## config.mk

```make
export PLATFORM = asap7
export DESIGN_NAME = led_pattern_sequencer
export DESIGN_NICKNAME = d
export VERILOG_FILES = /design/src/rtl/led_pattern_sequencer.sv
export SDC_FILE = /design/constraint.sdc
export NUM_CORES = 1
export LEC_CHECK = 0
export ABC_AREA = 1
export ABC_CLOCK_PERIOD_IN_PS = 630
export BUFFER_PORTS_ARGS = -buffer_cell BUFx4_ASAP7_75t_R
export CAP_MARGIN = 20
export CORE_UTILIZATION = 60
export CORNER = TC
export DETAILED_ROUTE_END_ITERATION = 10
export PLACE_DENSITY = 0.84
export SYNTH_ARGS = -nofsm -noshare
export SYNTH_HDL_FRONTEND = slang
export SYNTH_SLANG_ARGS = --single-unit
```

## constraint.sdc

```tcl
# times in ps, capacitances in fF
create_clock -name i_Clk -period 630 [get_ports i_Clk]
set_input_delay 31.5 -clock i_Clk [delete_from_list [all_inputs] [get_ports i_Clk]]
set_output_delay 31.5 -clock i_Clk [all_outputs]
set_load 1 [all_outputs]
```

## src/rtl/led_pattern_sequencer.sv

```systemverilog
// LED step sequencer: plays a latched list of 2-bit LED indices with timed on/gap phases.
// Optional dark gap between steps is built only when LED_SEQ_GAP_EN is defined.
//
//   state  | meaning
//   -------+-----------------------------------------------------------
//   S_IDLE | LEDs dark, waiting for i_Start
//   S_ON   | current step's LED lit for CLKS_ON cycles
//   S_GAP  | all LEDs dark for CLKS_GAP cycles (LED_SEQ_GAP_EN only)
//   S_DONE | one-cycle o_Done pulse, then back to S_IDLE
module led_pattern_sequencer #(
  parameter int CLKS_ON  = 12500000,
  parameter int CLKS_GAP = 2500000,
  parameter int MAX_LEN  = 15
) (
  input  logic                 i_Clk,
  input  logic                 i_Rst_L,
  input  logic                 i_Start,
  input  logic [3:0]           i_Length,
  input  logic [2*MAX_LEN-1:0] i_Pattern,
  output logic [3:0]           o_LED,
  output logic                 o_Busy,
  output logic                 o_Done,
  output logic [3:0]           o_Step
);

  localparam int CNT_MAX = (CLKS_ON > CLKS_GAP) ? CLKS_ON : CLKS_GAP;
  localparam int CNT_W   = (CNT_MAX > 1) ? $clog2(CNT_MAX) : 1;
  localparam logic [CNT_W-1:0] ON_LAST = CNT_W'(CLKS_ON - 1);
`ifdef LED_SEQ_GAP_EN
  localparam logic [CNT_W-1:0] GAP_LAST = CNT_W'(CLKS_GAP - 1);
`endif
  localparam logic [3:0] MAX_LEN_4 = 4'(MAX_LEN);

  typedef enum logic [1:0] {
    S_IDLE = 2'd0,
    S_ON   = 2'd1,
`ifdef LED_SEQ_GAP_EN
    S_GAP  = 2'd3,
`endif
    S_DONE = 2'd2
  } state_t;

  state_t                 state_q;
  logic [CNT_W-1:0]       cnt_q;
  logic [2*MAX_LEN-1:0]   pat_q;
  logic [3:0]             len_q;
  logic [3:0]             step_q;
  logic [3:0]             led_q;
  logic                   busy_q;
  logic                   done_q;

  logic [3:0]             len_d;
  logic [3:0]             step_d;
  logic [1:0]             steps_w [16];

  function automatic logic [3:0] onehot(input logic [1:0] v);
    return 4'b0001 << v;
  endfunction

  // Unpack the latched pattern into a 16-entry table so a 4-bit step index never selects out of range.
  for (genvar k = 0; k < 16; k++) begin : g_steps
    if (k < MAX_LEN) begin : g_used
      assign steps_w[k] = pat_q[2*k +: 2];
    end else begin : g_unused
      assign steps_w[k] = 2'b00;
    end
  end

  always_comb begin
    len_d  = (i_Length > MAX_LEN_4) ? MAX_LEN_4 : i_Length;
    step_d = step_q + 4'd1;
  end

  always_ff @(posedge i_Clk or negedge i_Rst_L) begin
    if (!i_Rst_L) begin
      state_q <= S_IDLE;
      cnt_q   <= '0;
      pat_q   <= '0;
      len_q   <= 4'd0;
      step_q  <= 4'd0;
      led_q   <= 4'd0;
      busy_q  <= 1'b0;
      done_q  <= 1'b0;
    end else begin
      done_q <= 1'b0;
      case (state_q)
        S_IDLE: begin
          led_q  <= 4'd0;
          busy_q <= 1'b0;
          if (i_Start) begin
            pat_q  <= i_Pattern;
            len_q  <= len_d;
            step_q <= 4'd0;
            cnt_q  <= '0;
            if (len_d == 4'd0) begin
              state_q <= S_DONE;
              done_q  <= 1'b1;
            end else begin
              state_q <= S_ON;
              busy_q  <= 1'b1;
              led_q   <= onehot(i_Pattern[1:0]);
            end
          end
        end

        S_ON: begin
          if (cnt_q == ON_LAST) begin
            cnt_q <= '0;
            if (step_q == len_q - 4'd1) begin
              state_q <= S_DONE;
              busy_q  <= 1'b0;
              led_q   <= 4'd0;
              done_q  <= 1'b1;
            end else begin
`ifdef LED_SEQ_GAP_EN
              state_q <= S_GAP;
              led_q   <= 4'd0;
`else
              step_q  <= step_d;
              led_q   <= onehot(steps_w[step_d]);
`endif
            end
          end else begin
            cnt_q <= cnt_q + 1'b1;
          end
        end

`ifdef LED_SEQ_GAP_EN
        S_GAP: begin
          if (cnt_q == GAP_LAST) begin
            cnt_q   <= '0;
            state_q <= S_ON;
            step_q  <= step_d;
            led_q   <= onehot(steps_w[step_d]);
          end else begin
            cnt_q <= cnt_q + 1'b1;
          end
        end
`endif

        S_DONE: begin
          state_q <= S_IDLE;
          cnt_q   <= '0;
          led_q   <= 4'd0;
          busy_q  <= 1'b0;
        end

        default: begin
          state_q <= S_IDLE;
          cnt_q   <= '0;
          led_q   <= 4'd0;
          busy_q  <= 1'b0;
        end
      endcase
    end
  end

  assign o_LED  = led_q;
  assign o_Busy = busy_q;
  assign o_Done = done_q;
  assign o_Step = step_q;

endmodule

```

* Word level (Yosys, flattened, before mapping)
Index checks and enable logic that the tools add are counted.
Storage, ports and cells: bits in latches 0, memories kept 0, bits in read-only memories 0, input port bits 37, RAM bits 0, output and inout port bits 10, bits in registers 70
Operators by class: muxes and demuxes 30, bitwise logic cells 1, order comparisons 1, reduce and logical (&&, ||, !) cells 7, shift-type cells 2, equal/unequal tests 7, multiply operators 0, $add $sub $neg 3, divide/modulo/power cells 0
Operator list (count):
- 2-to-1 mux 24 bit | 2
- one-hot mux 24 bit (2 select lines) | 1
- 2-to-1 mux 4 bit | 7
- adder 24 x 1 -> 24 bit, second input constant | 1
- == test 24 bit, second input constant | 1
- one-hot mux 4 bit (2 select lines) | 2
- 2-to-1 mux 2 bit | 6
- binary-select mux 2 bit (select 4 bit) | 1
- 2-to-1 mux 1 bit | 8
- != test 2 bit, second input constant | 4
- left shift 1 x 2 -> 4 bit, first input constant | 2
- >= comparator 5 bit, second input constant | 1
- NOT 4 -> 5 bit | 1
- adder 4 x 1 -> 4 bit, second input constant | 1
- == test 4 bit | 1
- logical NOT 4 bit | 1
- one-hot mux 1 bit (2 select lines) | 2
- one-hot mux 2 bit (2 select lines) | 1
- AND reduction 2 bit | 2
- AND reduction 4 bit | 1
- subtractor 4 x 1 -> 4 bit, second input constant | 1
- AND reduction 3 bit | 1
- == test 2 x 1 -> 1 bit, second input constant | 1
- logical NOT 2 bit | 1
- nonzero test 2 bit | 1

* Logic depth before layout (Yosys ltp)
Gate-level depths: netlist of the first run.
word-level depth 9, mapped depth 11

* Worst setup path before layout of the first run
No wires, ideal clock.
kind reg-to-reg, start reg cnt_q[0], end reg cnt_q[21], path buffers 0, slack 351.4 ps, stages on the path, launching flop included 10, setup time 24.0 ps, arrival time 254.6 ps, path through DFFASRHQNx1 NOR2x1 NAND2x1 NOR2x1 AND2x4 NAND2x1 NOR2x1 NAND2x1 NAND2x1 OAI21x1
Between the ends: word-level cells in the longest chain between the ends 3, elaborated cells between the ends (all ways) 4, those cells by class add/sub: 1; eq/ne: 1; mux: 2
RTL lines:
- from (decl) | line 44 | logic [CNT_W-1:0] cnt_q;
- from (signal assigned) | line 124 | cnt_q <= cnt_q + 1'b1;
- adder 24 x 1 -> 24 bit / == test 24 bit (equally long branches) | line 124, 107
- 2-to-1 mux 24 bit * | line 107 | if (cnt_q == ON_LAST) begin
- one-hot mux 24 bit (2 select lines) * | line 86 | case (state_q)
Every way passes the cells marked *; elsewhere a longest branch is shown, timed or not. A chain may end at the register's enable or synchronous reset.

* Worst setup path in the final report of the first run
start reg step_q[1] (netlist: o_Step[1]), end reg led_q[2] (netlist: o_LED[2])
Between the ends: word-level cells in the longest chain between the ends 9, elaborated cells between the ends (all ways) 10, those cells by class add/sub: 1; eq/ne: 1; shift: 1; mux: 6; bitwise: 1
RTL lines:
- from (decl) | line 47 | logic [3:0] step_q;
- from (signal assigned) | line 119 | step_q <= step_d;
- adder 4 x 1 -> 4 bit | line 71 | step_d = step_q + 4'd1;
- NOT 4 -> 5 bit (implied by the code) | line 120 | led_q <= onehot(steps_w[step_d]);
- binary-select mux 2 bit (select 4 bit) | line 120
- 2-to-1 mux 2 bit (implied by the code) (2 in series) | line 120
- left shift 1 x 2 -> 4 bit | line 57 | return 4'b0001 << v;
- 2-to-1 mux 4 bit * | line 109 | if (step_q == len_q - 4'd1) begin
- 2-to-1 mux 4 bit * | line 107
- one-hot mux 4 bit (2 select lines) * | line 86
- to (signal assigned) | line 101 | led_q <= onehot(i_Pattern[1:0]);
- to (signal assigned) | line 120
- to (decl) | line 48 | logic [3:0] led_q;
Every way passes the cells marked *; elsewhere a longest branch is shown, timed or not. The select of a mux whose other input is x is not followed.

==> qor.csv, run 1 <==
stage,metric,value,unit
sta,setup_viol,0,
cells_and_area,final_cell_mix,"NOR2x1 (90), DFFASRHQNx1 (70), TIEHIx1 (70)",
global_routing,grtUsagem3,22.2,%
cells_and_area,antenna_cells_inserted,0,
setup_path,crit_arrival,448,ps
floorplanning,num_rows,38,
floorplanning,start_util,61.5,%
setup_path,worstPathCellList,NOR2x2 -> NAND2x1 -> NAND2x1 -> NAND2x2 -> INVx2 -> AOI21x1 -> INVx2 -> AOI21x1 -> NAND2x1 -> AOI21x1,
route,detail_route.iter0.violations,97,
route,wirelength,1170,microns
yosys,synth_seq_area_share,40.3,%
yosys,ys_types,32,
clock_network,cts_buffers,9,
sta,relSlewSlack,22.7,%
floorplanning,dieArea,155,sq um
route,wire_per_inst,1.59,microns
floorplanning,coreArea,107,sq um
route,firstDrtPassIters,4,
route,ant_nets,0,
global_routing,grt_usage,9.77,%
setup_path,critPathKind,reg -> reg,
placed_design,dp_hpwl,844,microns
clock_network,path_clk_slew,36,ps
cells_and_area,area_growth,21.4,%
yosys,ys_seq_elements,70,
setup_path,cp-end-kind,register,
setup_path,cp_max_fo,16,
yosys,yosysTopAreaCellShare,40.3,%
sta,rsz0062_at_grt,false,
setup_path,cp-start-kind,register,
setup_path,required,674,ps
clock_network,cts.sinks,70,
yosys,yosys.area.top_type,DFFASRHQNx1,
flow_run,max-cap-violations,0,
setup_path,r2r-end,o_LED[2],
placed_design,io_buffers,46,
sta,finalHoldViolCount,0,
yosys,ys_warn_count,1,
run_status,status,completed,
route,drc,0,
yosys,synth.area.top_cells,"DFFASRHQNx1 (40%), NOR2x1 (12%), NAND2x1 (7.3%)",
global_routing,grt_max_degree,71,
clock_network,cts_root_buf,BUFx2,
floorplanning,io-pin-count,47,
clock_network,clk_path_buf_depth,2,
worst_hold_path,hp-class,in -> async,
global_routing,grt_pass1_vias,4340,
sta,fin_crit,404,ps
yosys,ys_async_sr_fraction,100,%
setup_path,path_buf_inv,2,
cells_and_area,nets,696,
placed_design,dp_slack,226,ps
sta,fin_crit_sh,64.1,%
floorplanning,die_w,12.5,microns
setup_path,timing.rr.start,o_Step[1],
global_routing,grt_use_m2,19.5,%
yosys,syn_avg_cell_area,0.132,sq um
global_routing,grtUsagem4,2.43,%
yosys,synthFlopType,DFFASRHQNx1,
power_and_ir_drop,finalPower,0.211,mW
route,avgViaCountPerCell,6.14,
setup_path,r2r_cells,10,
setup_path,crit_path_max_incr_delay,140,ps
placed_design,gp_congestion,0.536,
sta,fin_setup_tns,0,ps
route,dr_total_vias,4536,
cells_and_area,fin_area,79.8,sq um
power_and_ir_drop,p_per_area,2640,nW/um^2
power_and_ir_drop,cellLeakagePower,70.4,nW
yosys,syn_area,65.8,sq um
setup_path,crit_family,simple AND/OR/NAND/NOR gates,
global_routing,busiest_layer,M3,
global_routing,grt_pass1_wl,1950,microns
sta,fin_skew,6.71,ps
setup_path,cp_slowest_cell,DFFASRHQNx1,
clock_network,clk_latency,65,ps
clock_network,h-tree-depth,3,
floorplanning,die_h,12.5,microns
global_routing,grt_overflow_total,0,
sta,drv_slew,0,
clock_network,cts_tree,built,
placed_design,post_dp_cell_area,74.3,sq um
yosys,synthCells,497,
setup_path,r2r_setup_slack,226,ps
sta,worst_slew_pin_slew,247,ps
cells_and_area,drive_above_1_share,24.6,%
sta,fmax,2480,MHz
power_and_ir_drop,irDropWorstVdd,0.00131,V
cells_and_area,layout_commonest_cell,NOR2x1,
sta,fin_ws,226,ps
[cell type report]
type	instances	area (sq um)
Multi-Input combinational cell	338	34.5
Fill cell	562	27.1
Sequential cell	70	26.5
Timing Repair Buffer	101	8.73
Inverter	69	3.11
Tie cell	70	3.06
Tap cell	76	2.22
Clock buffer	14	1.65
Clock inverter	1	0.0729
[cell families after synthesis]
kind of cell	count (synthesis)	synth area share [%]
and+or+nand+nor	218	31.6
xor gates and xnor gates	16	3.90
AOI/OAI and AO/OA	104	16.9
other	1	0.0665
DFF	70	40.3
buffers and inverters	88	7.18
[how the worst max path moves through the flow]
stage / end / from / cells past startpoint
2_1_floorplan: cnt_q[21] / cnt_q[0] / 9
3_3_place_gp: o_LED[2] / o_Step[1] / 10
3_5_place_dp: o_LED[2] / o_Step[1] / 10
4_1_cts: o_LED[2] / o_Step[1] / 10
5_1_grt: o_LED[2] / o_Step[1] / 10
6_report: o_LED[2] / o_Step[1] / 10
[stage by stage]
stage | hold slack (ps) | util, % | cells
2_1_floorplan | 10.3 | - | 566
3_3_place_gp | 60.0 | 69.4 | 671
3_5_place_dp | 60.2 | 69.4 | 671
4_1_cts | 2.92 | 73.4 | 721
5_1_grt | 0.304 | 74.7 | 739
6_report | 1.96 | 74.7 | 739
[synthesized netlist by cell type (6+ instances only)]
cell type and n:
NOR2x1 90, AND2x2 18, BUFx2 13, OAI21x1 26, XOR2x2 12, INVx1 63
OR3x1 6, AO32x1 6, NAND3x1 18, AND3x1 20, INVx2 6, NAND2x1 55
AO21x1 41, DFFASRHQNx1 70, AOI21x1 20
[state kept, by name, indices dropped and copies added (netlist names)]
| register | cells |
|---|---|
| pat_q | 30 |
| cnt_q | 24 |
| len_q | 4 |
| o_LED | 4 |
| o_Step | 4 |
| state_q | 2 |
| o_Busy | 1 |
| o_Done | 1 |
[power breakdown]
group	switching, mW	internal [mW]	total [mW]
combinational	0.00846	0.00944	0.0180
clock	0.0455	0.0466	0.0921
sequential	0	0.101	0.101
total	0.0540	0.157	0.211
[repair_timing]
action                                 in CTS  in global routing
setup buffers                               0                  0
hold buffers                               35                 18
resized for setup                           0                  0
endpoints found under the hold margin      51                 18
[routing by layer]
layer  routed length, microns  vias up
M3                        646      183
M6                          0        0
M2                        407     2480
M4                         81       33
M7                          0        -
M5                         38        0
M1                          -     1840
No activity file was read; power rests on OpenSTA's default activity.
==> run 2: changes to the inputs <==
--- a/config.mk
+++ b/config.mk
@@ -5,11 +5,11 @@
 export SDC_FILE = /design/constraint.sdc
 export NUM_CORES = 1
 export LEC_CHECK = 0
-export ABC_AREA = 1
-export ABC_CLOCK_PERIOD_IN_PS = 630
+export ABC_AREA = 0
+export ABC_CLOCK_PERIOD_IN_PS = 390
 export BUFFER_PORTS_ARGS = -buffer_cell BUFx4_ASAP7_75t_R
 export CAP_MARGIN = 20
-export CORE_UTILIZATION = 60
+export CORE_UTILIZATION = 59
 export CORNER = TC
 export DETAILED_ROUTE_END_ITERATION = 10
 export PLACE_DENSITY = 0.84
==> constraint.sdc (replaced) <==
# times in ps, capacitances in fF
create_clock -name i_Clk -period 390 [get_ports i_Clk]
set_input_delay 19.5 -clock i_Clk [delete_from_list [all_inputs] [get_ports i_Clk]]
set_output_delay 19.5 -clock i_Clk [all_outputs]
set_load 1 [all_outputs]
==> qor.csv, run 2 <==
stage,metric,value,unit,change
sta,fin_ws,24.5,ps,-202 ps
floorplanning,coreArea,95.0,sq um,-11%
cells_and_area,largest_register_ffs,30,,unchanged
floorplanning,dieArea,139,sq um,-10%
cells_and_area,regArea,26.5,sq um,unchanged
clock_network,cts_resized,0,,unchanged
sta,fin_setup_tns,0,ps,unchanged
yosys,ys_async_sr_fraction,100,%,unchanged
run_status,status,completed,,
yosys,ys_types,34,,+6.3%
power_and_ir_drop,finalPower,0.394,mW,+87%
yosys,syn_area,56.7,sq um,-14%
placed_design,post_dp_cell_area,66.3,sq um,-11%
global_routing,grt_max_degree,71,,unchanged
setup_path,cp-start-kind,register,,
cells_and_area,fillers,428,,-24%
power_and_ir_drop,cellLeakagePower,62.4,nW,-11%
sta,fin_skew,6.49,ps,-0.221 ps
setup_path,cp_max_fo,6,,-10
global_routing,grt_usage,10.5,%,+0.69 points
sta,fmax,2740,MHz,+11%
global_routing,grt_overflow_total,0,,unchanged
cells_and_area,area_growth,28.4,%,
yosys,syn_avg_cell_area,0.144,sq um,+9.1%
global_routing,grt_pass1_vias,4178,,-3.7%
yosys,synthFlopType,DFFASRHQNx1,,
yosys,synth_seq_area_share,46.8,%,+6.4 points
setup_path,r2r_cells,6,,-4
setup_path,r2r-end,cnt_q[15],,
route,wire_per_inst,1.71,microns,+7.9%
placed_design,dp_cells,573,,-15%
route,dr_total_vias,4377,,-3.5%
cells_and_area,top_register,pat_q,,
clock_network,cts_root_buf,BUFx2,,
route,dr_wl_m3,599,microns,-7.3%
route,drc,0,,unchanged
route,wirelength,1130,microns,-3.8%
setup_path,critPathKind,reg -> reg,,
cells_and_area,multiInputGateArea,27.0,sq um,-22%
flow_run,max-cap-violations,0,,unchanged
floorplanning,die_h,11.8,microns,-5.3%
placed_design,io_buffers,46,,unchanged
yosys,synth.cells.most_frequent,"DFFASRHQNx1 (70), AO21x1 (60), NOR2x1 (48)",,
clock_network,cts_buffers,9,,unchanged
cells_and_area,layout_commonest_cell,BUFx2,,
setup_path,required,437,ps,-236 ps
clock_network,clk_path_buf_depth,2,,unchanged
setup_path,r2r_setup_slack,24,ps,-202 ps
floorplanning,start_util,59.7,%,-1.8 points
cells_and_area,final_cell_mix,"BUFx2 (81), DFFASRHQNx1 (70), TIEHIx1 (70)",,
clock_network,h-tree-depth,3,,unchanged
cells_and_area,top_regs,"pat_q x30, cnt_q x24",,
placed_design,dp_slack,34.2,ps,-192 ps
cells_and_area,nets,619,,-11%
setup_path,timing.rr.start,cnt_q[2],,
setup_path,cp-end-kind,register,,
route,highest_layer,M5,,
route,detail_route.iter0.violations,150,,+55%
power_and_ir_drop,p_per_area,5400,nW/um^2,+100%
global_routing,grt_pass1_wl,1880,microns,-3.4%
placed_design,dp_hpwl,793,microns,-6.1%
clock_network,cts_tree,built,,
route,firstDrtPassIters,4,,unchanged
yosys,synthCells,393,,-21%
floorplanning,num_rows,36,,-5.3%
worst_hold_path,hp-class,in -> async,,
clock_network,cts.sinks,70,,unchanged
sta,finalHoldViolCount,0,,unchanged
yosys,yosys.area.top_type,DFFASRHQNx1,,
yosys,ys_warn_count,1,,unchanged
placed_design,gp_congestion,0.568,,+6.0%
sta,rsz0062_at_grt,false,,
power_and_ir_drop,irDropWorstVdd,0.00223,V,+70%
cells_and_area,antenna_cells_inserted,0,,unchanged
route,ant_nets,0,,unchanged
clock_network,clk_latency,64,ps,about the same
yosys,ys_seq_elements,70,,unchanged
cells_and_area,fin_area,72.9,sq um,-8.7%
yosys,yosysTopAreaCellShare,46.8,%,+6.4 points
yosys,synth.area.top_cells,"DFFASRHQNx1 (47%), AO21x1 (9.2%), NOR2x1 (7.4%)",,
sta,fin_crit,366,ps,-38.5 ps
yosys,synth_most_common_cell,DFFASRHQNx1,,
cells_and_area,drive_above_1_share,34.6,%,+10 points
route,route.m4.wl,117,microns,+44%
floorplanning,io-pin-count,47,,unchanged
sta,worst_slew_pin_slew,196,ps,-51.7 ps
floorplanning,die_w,11.8,microns,-5.3%
setup_path,crit_arrival,413,ps,-35 ps
sta,relSlewSlack,38.9,%,+16 points
route,avgViaCountPerCell,6.64,,+8.2%
sta,fin_crit_sh,93.7,%,+30 points
cells_and_area,instances_no_fill,659,,-11%
route,m2Wirelength,371,microns,-8.8%
clock_network,path_clk_slew,34,ps,-3 ps
sta,setup_viol,0,,unchanged
sta,drv_slew,0,,unchanged
[run 2: changes by cell type in the layout (fill, tap and decap cells not counted), moves of 9 or more]
cell / previous run / this run
NAND2x1: 55 / 14
NAND3x1: 18 / 0
OA211x2: 0 / 14
AO21x1: 41 / 60
NOR2x1: 90 / 48
OR3x1: 6 / 15
OAI21x1: 26 / 15
BUFx2: 62 / 81
INVx1: 63 / 31
OR4x1: 2 / 13
BUFx3: 2 / 14
AOI21x1: 20 / 9
[run 2: timing repair]
action,4_1_cts,5_1_grt
setup endpoints to repair,0,0
hold endpoints to repair,106,1
hold buffers,69,1
setup buffers,0,0
[run 2: layout make-up]
class / count / share of cell area, %
Tie cell: 70 / 4.20
Tap cell: 72 / 2.88
Clock inverter: 2 / 0.200
Multi-Input combinational cell: 268 / 37.0
Clock buffer: 14 / 1.90
Sequential cell: 70 / 36.4
Inverter: 31 / 1.86
Timing Repair Buffer: 132 / 15.5
[run 2: critical path, cell delays in order (launching register included)]
cell,delay (ps)
DFFASRHQNx1,78
OR5x1,58
OR3x2,45
OR4x2,59
OR5x1,53
XOR2x2,37
AND2x4,18
[run 2: how the worst max path moves through the flow]
stage,from,end,slack (ps)
after floorplan,cnt_q[1],cnt_q[15],20
after global placement,cnt_q[2],cnt_q[15],40
after detailed placement,cnt_q[2],cnt_q[15],34
after CTS,cnt_q[2],cnt_q[15],27
after global routing,cnt_q[2],cnt_q[15],20
final,cnt_q[2],cnt_q[15],24
[run 2: through the flow]
stage	hold WS, ps	util [%]
floorplan	-1.66	-
global placement	51.6	69.7
detailed placement	51.8	69.7
CTS	0.826	76.6
global route	4.96	76.7
finish	6.53	76.7
[run 2: report_power, final]
part / internal, mW / switching [mW]
sequential: 0.178 / 0.0149
combinational: 0.0378 / 0.0298
clock: 0.0600 / 0.0727
[run 2: layer usage]
| metal | up-vias | global-route usage (%) |
|---|---|---|
| M6 | 0 | 0 |
| M7 | - | 0 |
| M1 | 1683 | - |
| M5 | 0 | 3.34 |
| M4 | 49 | 3.37 |
| M2 | 2363 | 21.9 |
| M3 | 282 | 22.5 |
[run 2: cell families after synthesis]
kind of cell / Yosys count / synth area share (%)
AOI/OAI and AO/OA: 124 / 23.0
and+or+nand+nor: 134 / 21.8
buffers and inverters: 54 / 5.60
xor gates and xnor gates: 10 / 2.83
DFF: 70 / 46.8
other: 1 / 0.0771
